<file path="src/rtl/factor_pkg.sv">
// Shared types and helpers for the factorization game judge.
package factor_pkg;

  localparam int unsigned HP_W  = 2;
  localparam int unsigned CNT_W = 4;

  typedef enum logic [1:0] {
    J_NONE = 2'b00,
    J_GOOD = 2'b01,
    J_BAD  = 2'b10,
    J_TMO  = 2'b11
  } judg_t;

  typedef enum logic [1:0] {
    R_PLAY  = 2'b00,
    R_CLEAR = 2'b01,
    R_OVER  = 2'b10
  } result_t;

  typedef enum logic [2:0] {
    IDLE,
    WAIT,
    SHOW,
    CLEAR,
    OVER
  } state_t;

  // Everything the judge presents to the game join, registered as one word.
  typedef struct packed {
    judg_t             judg;
    result_t           result;
    logic [HP_W-1:0]   hp;
    logic              ok;
    logic [CNT_W-1:0]  correct;
  } judge_out_t;

  function automatic int unsigned umax(input int unsigned a, input int unsigned b);
    return (a > b) ? a : b;
  endfunction

  // Hit points stop at zero instead of wrapping.
  function automatic logic [HP_W-1:0] hp_dec(input logic [HP_W-1:0] hp);
    return (hp == '0) ? '0 : hp - HP_W'(1);
  endfunction

  // Correct-answer count stops at its all-ones value.
  function automatic logic [CNT_W-1:0] cnt_inc(input logic [CNT_W-1:0] c);
    return (&c) ? c : c + CNT_W'(1);
  endfunction

endpackage

</file>
<file path="src/rtl/judge_timer.sv">
// Shared interval timer: clear, count while enabled, flag the terminal count.
module judge_timer #(
  parameter int unsigned W = 8
) (
  input  logic         clk,
  input  logic         rst,
  input  logic         clr,
  input  logic         en,
  input  logic [W-1:0] last,
  output logic         done_c
);

  logic [W-1:0] cnt;

  always_ff @(posedge clk) begin
    if (rst || clr) begin
      cnt <= '0;
    end else if (en) begin
      cnt <= cnt + W'(1);
    end
  end

  // High on the final counted cycle; the owner acts on it at the same edge.
  assign done_c = en && (cnt == last);

endmodule

</file>
<file path="src/rtl/answer_judge.sv">
// Judges answers, tracks hit points / correct count, paces verdict display.
// Optional feature: `ANSWER_TIMEOUT_EN adds a per-question answer time limit.
module answer_judge
  import factor_pkg::*;
#(
  parameter int unsigned HP_INIT   = 3,
  parameter int unsigned CLEAR_CNT = 5,
  parameter int unsigned SHOW_CYC  = 50_000_000,
  parameter int unsigned TMO_CYC   = 500_000_000
) (
  input  logic       clk,
  input  logic       rst,
  input  logic       que,
  input  logic [2:0] ans_key,
  input  logic [2:0] sel,
  input  logic       dec,
  output logic [1:0] judg_out,
  output logic [1:0] result_out,
  output logic [1:0] hp_out,
  output logic       ok_out,
  output logic [3:0] correct_out
);

  localparam int unsigned TMR_W = $clog2(umax(SHOW_CYC, TMO_CYC)) + 1;

  state_t     state, nxt;
  judge_out_t out_q, out_d;
  logic       dec_q;
  logic       dec_rise;
  logic       tmr_clr, tmr_en, tmr_done_c;
  logic [TMR_W-1:0] tmr_last;

  assign dec_rise = dec & ~dec_q;

  // Timer restarts on every state change, so each state sees a fresh count.
  assign tmr_clr = (state != nxt);
`ifdef ANSWER_TIMEOUT_EN
  assign tmr_en = (state == SHOW) || (state == WAIT);
`else
  assign tmr_en = (state == SHOW);
`endif
  assign tmr_last = (state == SHOW) ? TMR_W'(SHOW_CYC - 1) : TMR_W'(TMO_CYC - 1);

  judge_timer #(
    .W(TMR_W)
  ) u_timer (
    .clk    (clk),
    .rst    (rst),
    .clr    (tmr_clr),
    .en     (tmr_en),
    .last   (tmr_last),
    .done_c (tmr_done_c)
  );

  always_ff @(posedge clk) begin
    if (rst) begin
      state <= IDLE;
      dec_q <= 1'b1;
      out_q <= '{judg: J_NONE, result: R_PLAY, hp: HP_W'(HP_INIT), ok: 1'b0, correct: '0};
    end else begin
      state <= nxt;
      dec_q <= dec;
      out_q <= out_d;
    end
  end

  always_comb begin
    nxt      = state;
    out_d    = out_q;
    out_d.ok = 1'b0;
    case (state)
      IDLE: begin
        if (que) nxt = WAIT;
      end
      WAIT: begin
        // A withdrawn question wins over a simultaneous press.
        if (!que) begin
          nxt = IDLE;
        end else if (dec_rise) begin
          nxt = SHOW;
          if (sel == ans_key) begin
            out_d.judg    = J_GOOD;
            out_d.correct = cnt_inc(out_q.correct);
          end else begin
            out_d.judg = J_BAD;
            out_d.hp   = hp_dec(out_q.hp);
          end
        end
`ifdef ANSWER_TIMEOUT_EN
        else if (tmr_done_c) begin
          nxt        = SHOW;
          out_d.judg = J_TMO;
          out_d.hp   = hp_dec(out_q.hp);
        end
`endif
      end
      SHOW: begin
        if (tmr_done_c) begin
          out_d.judg = J_NONE;
          if (out_q.correct == CNT_W'(CLEAR_CNT)) begin
            nxt          = CLEAR;
            out_d.result = R_CLEAR;
          end else if (out_q.hp == '0) begin
            nxt          = OVER;
            out_d.result = R_OVER;
          end else begin
            nxt      = IDLE;
            out_d.ok = 1'b1;
          end
        end
      end
      CLEAR, OVER: begin
        nxt = state;
      end
      default: begin
        nxt = IDLE;
      end
    endcase
  end

  assign judg_out    = out_q.judg;
  assign result_out  = out_q.result;
  assign hp_out      = out_q.hp;
  assign ok_out      = out_q.ok;
  assign correct_out = out_q.correct;

endmodule

</file>
<file path="config.mk">
export PLATFORM = ihp-sg13g2
export DESIGN_NAME = answer_judge
export DESIGN_NICKNAME = d
export VERILOG_FILES = /design/src/rtl/factor_pkg.sv /design/src/rtl/judge_timer.sv /design/src/rtl/answer_judge.sv
export SDC_FILE = /design/constraint.sdc
export NUM_CORES = 1
export LEC_CHECK = 0
export BUFFER_PORTS_ARGS = -buffer_cell sg13g2_buf_2
export CORE_ASPECT_RATIO = 0.9
export CORE_MARGIN = 20
export CORE_UTILIZATION = 54
export DETAILED_ROUTE_END_ITERATION = 12
export GPL_TIMING_DRIVEN = 0
export PLACE_DENSITY_LB_ADDON = 0.2
export SLEW_MARGIN = 25
export SYNTH_ARGS = -nofsm -noshare
export SYNTH_HDL_FRONTEND = slang
export SYNTH_SLANG_ARGS = --single-unit
</file>
<file path="constraint.sdc">
create_clock -name clk -period 1.45 [get_ports clk]
set_clock_uncertainty 0.2 [all_clocks]
set_input_delay 0.2175 -clock clk [delete_from_list [all_inputs] [get_ports clk]]
set_output_delay 0.2175 -clock clk [all_outputs]
set_load 0.01 [all_outputs]
</file>
* Word level (Yosys, flattened, before mapping)
Cells that the tools add are included.
Word-level totals: register bits 45, input port bits 10, logic and storage cells 58
Operators by class: add/sub/neg operators 3, equal/unequal tests 11, multiplexer cells 17, bitwise gates (word level) 6, reductions and logical operators 13
Operator list (count):
- $add 30x1->30 const B | 1
- $eq 30x29->1 | 1
- $mux 29 | 1
- $mux 3 | 6
- $mux 2 | 6
- $pmux 3 s4 | 1
- $reduce_and 4->1 | 3
- $eq 3x2->1 const B | 2
- $ne 2x2->1 const B | 3
- $not 1->1 | 5
- $reduce_and 5->1 | 1
- $add 4x1->4 const B | 1
- $eq 4x3->1 const B | 1
- $mux 4 | 1
- $pmux 2 s2 | 1
- $reduce_bool 2->1 | 2
- $reduce_or 4->1 | 1
- $eq 3x1->1 const B | 1
- $eq 3x3->1 | 1
- $eq 3x3->1 const B | 1
- $logic_not 3->1 | 1
- $ne 3x3->1 | 1
- $reduce_and 3->1 | 1
- $logic_not 2->1 | 1
- 6 further kinds | 6

* Logic depth before layout (Yosys ltp)
Gate-level depths: netlist (run 1).
depth after elaboration 8, mapped depth 7, depth with buffers taken out 5

* Hierarchy
Synthesis (run 1) repeated with hierarchy kept, for this count alone.
Unflattened totals: cells, all modules 279, area total of the unflattened synthesis 4690.2 sq um
By module, submodules not included:
- judge_timer | instances 1, cells an instance 183, area each 3195.2 sq um, sequential area each 1469.7 sq um
- answer_judge | instances 1, cells an instance 96, area each 1495.0 sq um, sequential area each 734.8 sq um

* Worst setup path after synthesis (run 1)
No wires, ideal clock.
path type reg2reg, start point register state[1], end point register u_timer.cnt[0], library setup time 129 ps, data arrival time 1063 ps, required time 1121 ps, slack 58 ps, cell stages (with the launch flop) 8, buffers on the path 2, cells stage by stage dfrbpq_1 nor2b_2 nand4_1 or2_1 buf_2 nor2_2 buf_8 nor3_2
On the way: word-level cells in the longest chain between the ends 8, elaborated cells on any way between the ends 16, those cells by class eq/ne: 6; mux: 6; reduce/logical: 4
RTL lines:
- start, declared | RTL line answer_judge.sv:26 | state_t state, nxt;
- start signal, assigned | RTL line answer_judge.sv:61 | state <= nxt;
- $eq 3x2->1 | RTL line answer_judge.sv:40, answer_judge.sv:42, answer_judge.sv:71
- $mux 29 | RTL line answer_judge.sv:42 | assign tmr_last = (state == SHOW) ? TMR_W'(SHOW_CYC - 1) : TMR_W'(TMO_CYC - 1);
- $eq 30x29->1 | RTL line judge_timer.sv:24 | assign done_c = en && (cnt == last);
- $logic_and 1x1->1 | RTL line judge_timer.sv:24
- $mux 3 | RTL line answer_judge.sv:98 | if (tmr_done_c) begin
- $pmux 3 s4 | RTL line answer_judge.sv:71 | case (state)
- $ne 3x3->1 | RTL line answer_judge.sv:36 | assign tmr_clr = (state != nxt);
- $logic_or 1x1->1 | RTL line judge_timer.sv:16 | if (rst || clr) begin
- end signal, assigned | RTL line judge_timer.sv:19 | cnt <= cnt + W'(1);
- end, declared | RTL line judge_timer.sv:13 | logic [W-1:0] cnt;
Several ways; a longest one is shown, not always the timed one. A chain may end at the register's enable or synchronous reset.

* Final worst setup path (run 1)
start point register state[0], end point register u_timer.cnt[15]
The elaborated chain is that of the path after synthesis.

==> flow_metrics.env, run 1 <==
export IMPL_status="finished, violations left"
export IMPL_violations="negative setup slack"
export IMPL_drtIter0Drc=132
export IMPL_layout_drive_gt1_share=0.318
export IMPL_n_tap_cell=0
export IMPL_ys_warn_count=1
export IMPL_hold_violations=0
export IMPL_synth_area_per_cell_um2=17.3
export IMPL_clockBufferDepth=2
export IMPL_wirelength_metal2_um=5270
export IMPL_nNetsFinal=409
export IMPL_htreeDepth=3
export IMPL_placedCellCount=351
export IMPL_ir_drop_mv=5.25
export IMPL_worst_hold_startpoint="rst"
export IMPL_metal3_length_um=3900
export IMPL_p_leak_nw=163
export IMPL_setup_ws_ns=-0.0924
export IMPL_setup_viol=33
export IMPL_drv_slew=0
export IMPL_path_max_fanout=8
export IMPL_antennaDiodeCount=0
export IMPL_first_global_vias=2276
export IMPL_synth_ff_type="dfrbpq_1"
export IMPL_yosysSeqAreaShare=0.461
export IMPL_post_dp_hpwl_um=6100
export IMPL_total_power_mw=2.26
export IMPL_yosysTopAreaCellShare=0.461
export IMPL_avgViaCountPerCell=5.93
export IMPL_post_drt_wl_per_cell_um=24.1
export IMPL_startpoint_type="flip-flop"
export IMPL_fillerInstances=330
export IMPL_cp_required_ns=1.36
export IMPL_clock_sinks=45
export IMPL_yosys_cell_count_top_type="dfrbpq_1"
export IMPL_fp_row_count=22
export IMPL_cts_buffers=9
export IMPL_pin_count=21
export IMPL_fin_util=0.767
export IMPL_antenna_found_initial=0
export IMPL_yosysTopAreaCell="dfrbpq_1"
export IMPL_crit_path_max_incr_delay_ns=0.23
export IMPL_wl_metal4_um=463
export IMPL_crit_slowest_cell="dfrbpq_1"
export IMPL_die_y_um=129
export IMPL_path_class="reg2reg"
export IMPL_synth_seq_cells=45
export IMPL_fmaxAchievable_mhz=648
export IMPL_final_area_mm2=0.00631
export IMPL_crit_arrival_ns=1.46
export IMPL_syn_to_final_growth_pct=31.9
export IMPL_relSlewSlack=0.850
export IMPL_core_area_mm2=0.00822
export IMPL_rr_startpoint="state[0]"
export IMPL_grt_max_degree=9
export IMPL_drv_cap=0
export IMPL_root_buffer="buf_4"
export IMPL_initial_core_util=0.581
export IMPL_ys_types=33
export IMPL_crit_start="state[0]"
export IMPL_hold_class="in2reg"
export IMPL_via_count=2370
export IMPL_placed_cell_area_mm2=0.00536
export IMPL_wl_um=9630
export IMPL_drv_fanout=0
export IMPL_rsz0062_at_grt="true"
export IMPL_grt_pass1_wl_um=13700
export IMPL_place_congestion=0.502
export IMPL_grt_total_usage=0.0673
export IMPL_powerDensity_mw_per_mm2=359
export IMPL_overflow=0
export IMPL_path_cells="inv_1, nand4_1, buf_2, buf_8, buf_16, nor4_2, xnor2_1, nor3_2"
export IMPL_cts_tree="built"
export IMPL_clkLatencyLatePin_ns=0.24
export IMPL_synth_area_leaders="dfrbpq_1, nor3_2, xnor2_1"
export IMPL_die_w_um=139
export IMPL_syn_inst=276
export IMPL_tightest_slew_ns=0.375
export IMPL_synthTopCellsByCount="dfrbpq_1, nor3_2, xnor2_1, nor4_1, inv_1"
export IMPL_syn_area_mm2=0.00478
export IMPL_cp_end_kind="flip-flop"
export IMPL_period_needed_ns=1.54
export IMPL_drcViolationCount=0
export IMPL_final_cells=400
export IMPL_postRouteAntennaNets=0
export IMPL_dieArea_mm2=0.0180
export IMPL_firstDrtPassIters=4
export IMPL_period_share=1.06
export IMPL_clk_pin_slew_ns=0.05
export IMPL_portBuffers=19
critical path, delay by kind of cell (launching register included):
kind	cells	cell delay, ns
simple gates	3	0.43
buf+inv	4	0.45
flops	1	0.23
xor+xnor	1	0.12
flip-flops by register name (all words and copies together), names as in the netlist:
| name | cells |
|---|---|
| state | 3 |
| correct_out | 4 |
| judg_out | 2 |
| ok_out | 1 |
| hp_out | 2 |
| dec_q | 1 |
| result_out | 2 |
| u_timer.cnt | 30 |
cell families after synthesis:
logic type	count (synthesis)	synth area share
other cells	1	0.00152
mux	1	0.00380
compound gates	22	0.0448
buf+inv	31	0.0528
flops	45	0.461
simple gates	143	0.336
xor+xnor	33	0.100
power by group:
part	total, mW	switching, mW	internal (mW)
Sequential	1.67	0.00262	1.67
Combinational	0.0791	0.0547	0.0243
Clock	0.511	0.276	0.234
area by class of cell:
cell class,count,area [um2],area share
Buffer,13,196,0.0311
Clock buffer,9,131,0.0207
Clock inverter,3,16.3,0.00259
Inverter,17,92.5,0.0147
Multi-Input combinational cell,199,2510,0.398
Sequential cell,45,2240,0.354
Tie cell,45,327,0.0518
Timing Repair Buffer,69,802,0.127
cell usage in the layout, fill, tap and decap left out, types with 9 or more instances in the layout:
cell	Yosys	layout
nor4_2	1	14
nor3_2	30	36
buf_4	0	12
xnor2_1	26	26
dfrbpq_2	0	17
buf_1	6	37
nor2_1	13	13
inv_1	17	20
dfrbpq_1	45	28
nand4_1	9	9
tiehi	1	45
a21oi_1	11	11
buf_2	5	28
nand2_1	16	16
final timing paths:
path	depth (start not counted)	endpoint	slack [ns]
max reg2reg	8	u_timer.cnt[15]	-0.09
max	8	u_timer.cnt[15]	-0.09
min	3	result_out[0]	0.05
min reg2reg	2	correct_out[3]	0.11
per-layer routing:
| metal | GRT usage | part of all wire |
|---|---|---|
| Metal2 | 0.171 | 0.55 |
| Metal3 | 0.106 | 0.41 |
| Metal4 | 0.00216 | 0.048 |
| Metal5 | 0 | 0 |
through the flow:
| step | setup TNS, ns | hold WS (ns) | setup WS (ns) |
|---|---|---|---|
| CTS | 0 | 0.0270 | 0.00117 |
| global placement | -4.12 | 0.0912 | -0.137 |
| global route | -3.71 | 0.0316 | -0.137 |
| floorplan | 0 | 0.103 | 0.0582 |
| detailed placement | -9.80 | 0.0991 | -0.378 |
| finish | -1.72 | 0.0456 | -0.0924 |
timing repair:
action | CTS | global route
setup endpoints to repair | 35 | 36
endpoints found under the hold margin | 1 | 0
hold buffers | 1 | 0
pin swaps | 19 | 43
gates resized for setup | 53 | 23
setup buffers | 16 | 22
(Power assumes the default switching activity.)
==> run 2: changes to the inputs <==
--- a/config.mk
+++ b/config.mk
@@ -5,7 +5,7 @@
 export SDC_FILE = /design/constraint.sdc
 export NUM_CORES = 1
 export LEC_CHECK = 0
-export BUFFER_PORTS_ARGS = -buffer_cell sg13g2_buf_2
+export BUFFER_PORTS_ARGS = -buffer_cell sg13g2_buf_1
 export CORE_ASPECT_RATIO = 0.9
 export CORE_MARGIN = 20
 export CORE_UTILIZATION = 54
==> run 2 against run 1 <==
Against the previous run:
- the run still ends with negative setup slack unresolved
- first-iteration DRC count rose by 35%
- wire length rose by 6.6%
- clock-buffer cell count did not move
- critical path type unchanged
- largest power group unchanged
- highest routed layer unchanged
==> flow_metrics.env, run 2 (synthesis results as in run 1) <==
export IMPL_period_needed_ns=1.59
export IMPL_status="finished, violations left"
export IMPL_n_tap_cell=0
export IMPL_pin_count=21
export IMPL_via_count=2454
export IMPL_relSlewSlack=0.844
export IMPL_clkLatencyLatePin_ns=0.24
export IMPL_fmaxAchievable_mhz=630
export IMPL_firstDrtPassIters=4
export IMPL_total_power_mw=2.26
export IMPL_portBuffers=19
export IMPL_post_drt_wl_per_cell_um=24.7
export IMPL_period_share=1.09
export IMPL_syn_to_final_growth_pct=34.9
export IMPL_ir_drop_mv=3.61
export IMPL_fillerInstances=321
export IMPL_postRouteAntennaNets=0
export IMPL_grt_total_usage=0.0703
export IMPL_clk_pin_slew_ns=0.05
export IMPL_cts_buffers=9
export IMPL_overflow=0
export IMPL_root_buffer="buf_4"
export IMPL_metal2_usage=0.187
export IMPL_wl_um=10300
export IMPL_tightest_slew_ns=0.391
export IMPL_drtIter0Drc=178
export IMPL_fp_row_count=22
export IMPL_crit_arrival_ns=1.49
export IMPL_place_congestion=0.497
export IMPL_drv_slew=0
export IMPL_hold_violations=0
export IMPL_setup_ws_ns=-0.136
export IMPL_grt_busiest_layer="Metal2"
export IMPL_top_register="u_timer.cnt"
export IMPL_die_w_um=139
export IMPL_largest_reg_flops=30
export IMPL_post_dp_hpwl_um=6190
export IMPL_cp_required_ns=1.35
export IMPL_clock_sinks=45
export IMPL_drv_fanout=0
export IMPL_setup_tns_ns=-3.42
export IMPL_gr_usage_metal3=0.106
export IMPL_mostFrequentLayoutCells="buf_1, tiehi, nor3_2"
export IMPL_initial_core_util=0.581
export IMPL_path_class="reg2reg"
export IMPL_antennaDiodeCount=0
export IMPL_layout_commonest_cell="buf_1"
export IMPL_drv_cap=0
export IMPL_die_y_um=129
export IMPL_hold_class="in2reg"
export IMPL_metal4_usage=0.000811
export IMPL_metal3_length_um=3960
export IMPL_cp_end_kind="flip-flop"
export IMPL_drcViolationCount=0
export IMPL_wirelength_metal2_um=5670
export IMPL_violations="negative setup slack"
export IMPL_first_global_vias=2318
export IMPL_wl_metal4_um=629
export IMPL_path_max_fanout=3
export IMPL_nNetsFinal=425
export IMPL_grt_max_degree=9
export IMPL_dieArea_mm2=0.0180
export IMPL_grt_pass1_wl_um=14100
export IMPL_core_area_mm2=0.00822
export IMPL_cts_tree="built"
export IMPL_p_leak_nw=154
export IMPL_clockBufferDepth=2
export IMPL_setup_viol=36
export IMPL_layout_drive_gt1_share=0.279
export IMPL_powerDensity_mw_per_mm2=351
export IMPL_startpoint_type="flip-flop"
export IMPL_htreeDepth=3
export IMPL_antenna_found_initial=0
export IMPL_avgViaCountPerCell=5.90
export IMPL_rsz0062_at_grt="true"
==> run 2: changes by cell type in the layout (fill, tap and decap cells not counted), moves of 4 or more <==
cell	delta
buf_8	+4
buf_1	+29
dfrbpq_1	-4
dfrbpq_2	+4
buf_2	-16
==> run 2: per-layer routing <==
metal   share of wire  vias to the layer above
Metal1              -                     1240
Metal3           0.39                       98
Metal2           0.55                     1116
Metal4          0.061                        0
Metal5              0                        -
==> run 2: final timing paths <==
path	from	to	slack, ns	cells past startpoint
setup reg to reg	u_timer.cnt[4]	u_timer.cnt[11]	-0.14	7
setup / recovery	u_timer.cnt[4]	u_timer.cnt[11]	-0.14	7
hold / removal	rst	result_out[0]	0.02	3
hold reg to reg	correct_out[3]	correct_out[3]	0.11	2
==> run 2: repair_timing <==
| item | CTS | global route |
|---|---|---|
| hold endpoints to repair | 1 | 0 |
| setup endpoints to repair | 35 | 36 |
| hold buffers | 1 | 0 |
| setup buffers | 25 | 28 |
| gates resized for setup | 59 | 29 |
| pin swaps | 14 | 48 |
==> run 2: area by class of cell <==
cell class	count	area, um2	share of cell area
Multi-Input combinational cell	199	2500	0.387
Sequential cell	45	2240	0.348
Timing Repair Buffer	85	947	0.147
Tie cell	45	327	0.0506
Buffer	13	196	0.0304
Clock buffer	9	131	0.0203
Inverter	17	92.5	0.0143
Clock inverter	3	16.3	0.00253
==> run 2: critical path: stages (launching register included) <==
cell and delay (ns):
dfrbpq_2 0.20, and3_1 0.14, nand4_1 0.21, buf_2 0.16
buf_1 0.09, nor4_1 0.21, xnor2_1 0.13, nor3_2 0.11
==> run 2: metrics by stage <==
stage	hold slack, ns	area [um2]	setup WS, ns	utilization	instances
floorplan	0.103	5100	0.0582	-	320
global placement	0.0916	5240	-0.137	0.637	339
detailed placement	0.101	5330	-0.410	0.648	351
CTS	0.0141	6010	-0.000146	0.731	388
global route	0.00584	6450	-0.166	0.784	416
finish	0.0231	6450	-0.136	0.784	416
==> run 2: where the power goes <==
part / internal (mW) / total, mW / switching (mW)
registers: 1.67 / 1.67 / 0.00219
clock network: 0.234 / 0.515 / 0.281
logic: 0.0219 / 0.0770 / 0.0550
total: 1.93 / 2.26 / 0.338
==> run 3: changes to the inputs <==
--- a/config.mk
+++ b/config.mk
@@ -11,7 +11,7 @@
 export CORE_UTILIZATION = 54
 export DETAILED_ROUTE_END_ITERATION = 12
 export GPL_TIMING_DRIVEN = 0
-export PLACE_DENSITY_LB_ADDON = 0.2
+export PLACE_DENSITY_LB_ADDON = 0.25
 export SLEW_MARGIN = 25
 export SYNTH_ARGS = -nofsm -noshare
 export SYNTH_HDL_FRONTEND = slang
==> run 3 against run 2 <==
Against the previous run:
- the flow still finishes with violations (negative setup slack)
- via count decreased by 6.5%
- clock power down 1%
- final area fell by 3.2%
- flip-flop and latch count unchanged
- die area unchanged
- largest power group unchanged
==> flow_metrics.env, run 3 (synthesis results as in run 1) <==
export IMPL_total_power_mw=2.26
export IMPL_hold_violations=0
export IMPL_cp_end_kind="flip-flop"
export IMPL_period_share=1.07
export IMPL_setup_viol=33
export IMPL_r2r_cells=8
export IMPL_cp_depth=8
export IMPL_crit_start="state[1]"
export IMPL_cp_required_ns=1.37
export IMPL_cts_tree="built"
export IMPL_endpoint="u_timer.cnt[29]"
export IMPL_fillerInstances=341
export IMPL_violations="negative setup slack"
export IMPL_placed_cell_area_mm2=0.00533
export IMPL_mostFrequentLayoutCells="buf_1, tiehi, nor3_2"
export IMPL_path_class="reg2reg"
export IMPL_die_y_um=129
export IMPL_period_needed_ns=1.55
export IMPL_cts_buffers=9
export IMPL_clk_pin_slew_ns=0.05
export IMPL_placedCellCount=351
export IMPL_initial_core_util=0.581
export IMPL_htreeDepth=3
export IMPL_drcViolationCount=0
export IMPL_place_congestion=0.512
export IMPL_post_dp_hpwl_um=6180
export IMPL_clock_sinks=45
export IMPL_clkLatencyLatePin_ns=0.24
export IMPL_drv_fanout=0
export IMPL_nNetsFinal=404
export IMPL_grt_pass1_wl_um=13900
export IMPL_p_comb_frac=0.035
export IMPL_final_cells=395
export IMPL_root_buffer="buf_4"
export IMPL_path_max_fanout=8
export IMPL_overflow=0
export IMPL_rr_startpoint="state[1]"
export IMPL_postRouteAntennaNets=0
export IMPL_syn_to_final_growth_pct=30.7
export IMPL_r2r_end="u_timer.cnt[29]"
export IMPL_p_leak_nw=164
export IMPL_drtIter0Drc=121
export IMPL_startpoint_type="flip-flop"
export IMPL_drv_slew=0
export IMPL_avgViaCountPerCell=5.81
export IMPL_worst_hold_startpoint="que"
export IMPL_crit_arrival_ns=1.48
export IMPL_final_area_mm2=0.00625
export IMPL_antennaDiodeCount=0
export IMPL_antenna_found_initial=0
export IMPL_firstDrtPassIters=4
export IMPL_tightest_slew_ns=0.364
export IMPL_via_count=2295
export IMPL_seqPwrFrac=0.740
export IMPL_core_area_mm2=0.00822
export IMPL_fp_row_count=22
export IMPL_die_w_um=139
export IMPL_clockBufferDepth=2
export IMPL_rsz0062_at_grt="true"
export IMPL_n_tap_cell=0
export IMPL_crit_family="simple AND/OR/NAND/NOR gates"
export IMPL_crit_buf_inv=3
export IMPL_crit_path_max_incr_delay_ns=0.25
export IMPL_drv_cap=0
export IMPL_switching_share=0.147
export IMPL_largest_reg_flops=30
export IMPL_top_register="u_timer.cnt"
export IMPL_fmaxAchievable_mhz=644
export IMPL_crit_slowest_cell="or2_2"
export IMPL_powerDensity_mw_per_mm2=362
export IMPL_grt_max_degree=9
export IMPL_post_drt_wl_per_cell_um=23.0
export IMPL_ir_drop_mv=6.45
export IMPL_clkPwrFrac=0.225
export IMPL_pin_count=21
export IMPL_regArea_mm2=0.00223
export IMPL_relSlewSlack=0.855
export IMPL_p_int_mw=1.93
export IMPL_rrSetupSlack_ns=-0.10
export IMPL_wl_um=9090
export IMPL_min_path_cells=5
export IMPL_grt_total_usage=0.0695
export IMPL_status="finished, violations left"
export IMPL_path_cells="nor2b_2, nand4_1, or2_2, nor2_2, buf_2, buf_8, buf_16, nor3_2"
export IMPL_setup_ws_ns=-0.104
export IMPL_layout_drive_gt1_share=0.276
export IMPL_first_global_vias=2253
export IMPL_hold_class="in2reg"
export IMPL_multi_input_area_mm2=0.00250
export IMPL_dieArea_mm2=0.0180
export IMPL_switching_power_mw=0.332
export IMPL_portBuffers=19
[run 3: cell types whose count changed in the layout (fill, tap and decap cells not counted), moves of 2 or more]
cell	delta
buf_1	-21
dfrbpq_1	+8
dfrbpq_2	-8
buf_4	+3
buf_8	-2
nor3_1	-2
nor3_2	+2
[run 3: worst min-delay path, cell delays in order]
cell and delay (ns):
buf_1 0.06, inv_1 0.05, a21oi_1 0.04, o21ai_1 0.08
a21oi_1 0.06
[run 3: how the worst min path moves through the flow]
stage | to | slack [ns]
3_5_place_dp | correct_out[3] | 0.1
3_3_place_gp | result_out[0] | 0.09
5_1_grt | state[0] | 0.08
4_1_cts | state[0] | 0.08
6_report | state[0] | 0.1
2_1_floorplan | result_out[0] | 0.10
[run 3: layout make-up]
class	instances	area share
Buffer	11	0.0227
Clock inverter	3	0.00261
Sequential cell	45	0.357
Tie cell	45	0.0523
Inverter	17	0.0148
Timing Repair Buffer	66	0.129
Multi-Input combinational cell	199	0.401
Clock buffer	9	0.0209
[run 3: what timing repair did]
item | 4_1_cts | 5_1_grt
pin swaps | 24 | 30
setup buffers | 18 | 15
setup endpoints to repair | 35 | 35
hold buffers | 2 | 0
gates resized for setup | 57 | 24
hold endpoints to repair | 2 | 0
[run 3: power by group through the flow]
| stage | registers [mW] | clock network [mW] | logic, mW |
|---|---|---|---|
| final | 1.67 | 0.510 | 0.0787 |
| after global routing | 1.67 | 0.569 | 0.0871 |
| after CTS | 1.67 | 0.525 | 0.0729 |
| after detailed placement | 1.69 | 0 | 0.0683 |
| after global placement | 1.69 | 0 | 0.0620 |
| after floorplan | 1.69 | 0 | 0.0474 |
[run 3: layer usage]
metal / up-vias / track usage / routed length, um / share of wire
Metal5: - / 0 / 0 / 0
Metal4: 0 / 0.00162 / 397 / 0.044
Metal3: 80 / 0.102 / 3700 / 0.41
Metal2: 1016 / 0.187 / 4990 / 0.55
Metal1: 1199 / - / - / -
[run 3: through the flow]
step	setup slack (ns)	utilization	TNS, ns	hold WS, ns
global route	-0.210	0.760	-5.55	0.0818
detailed placement	-0.394	0.648	-10.13	0.0987
global placement	-0.135	0.637	-4.02	0.0945
floorplan	0.0582	-	0	0.103
CTS	0.00159	0.734	0	0.0776
finish	-0.104	0.760	-2.31	0.0962
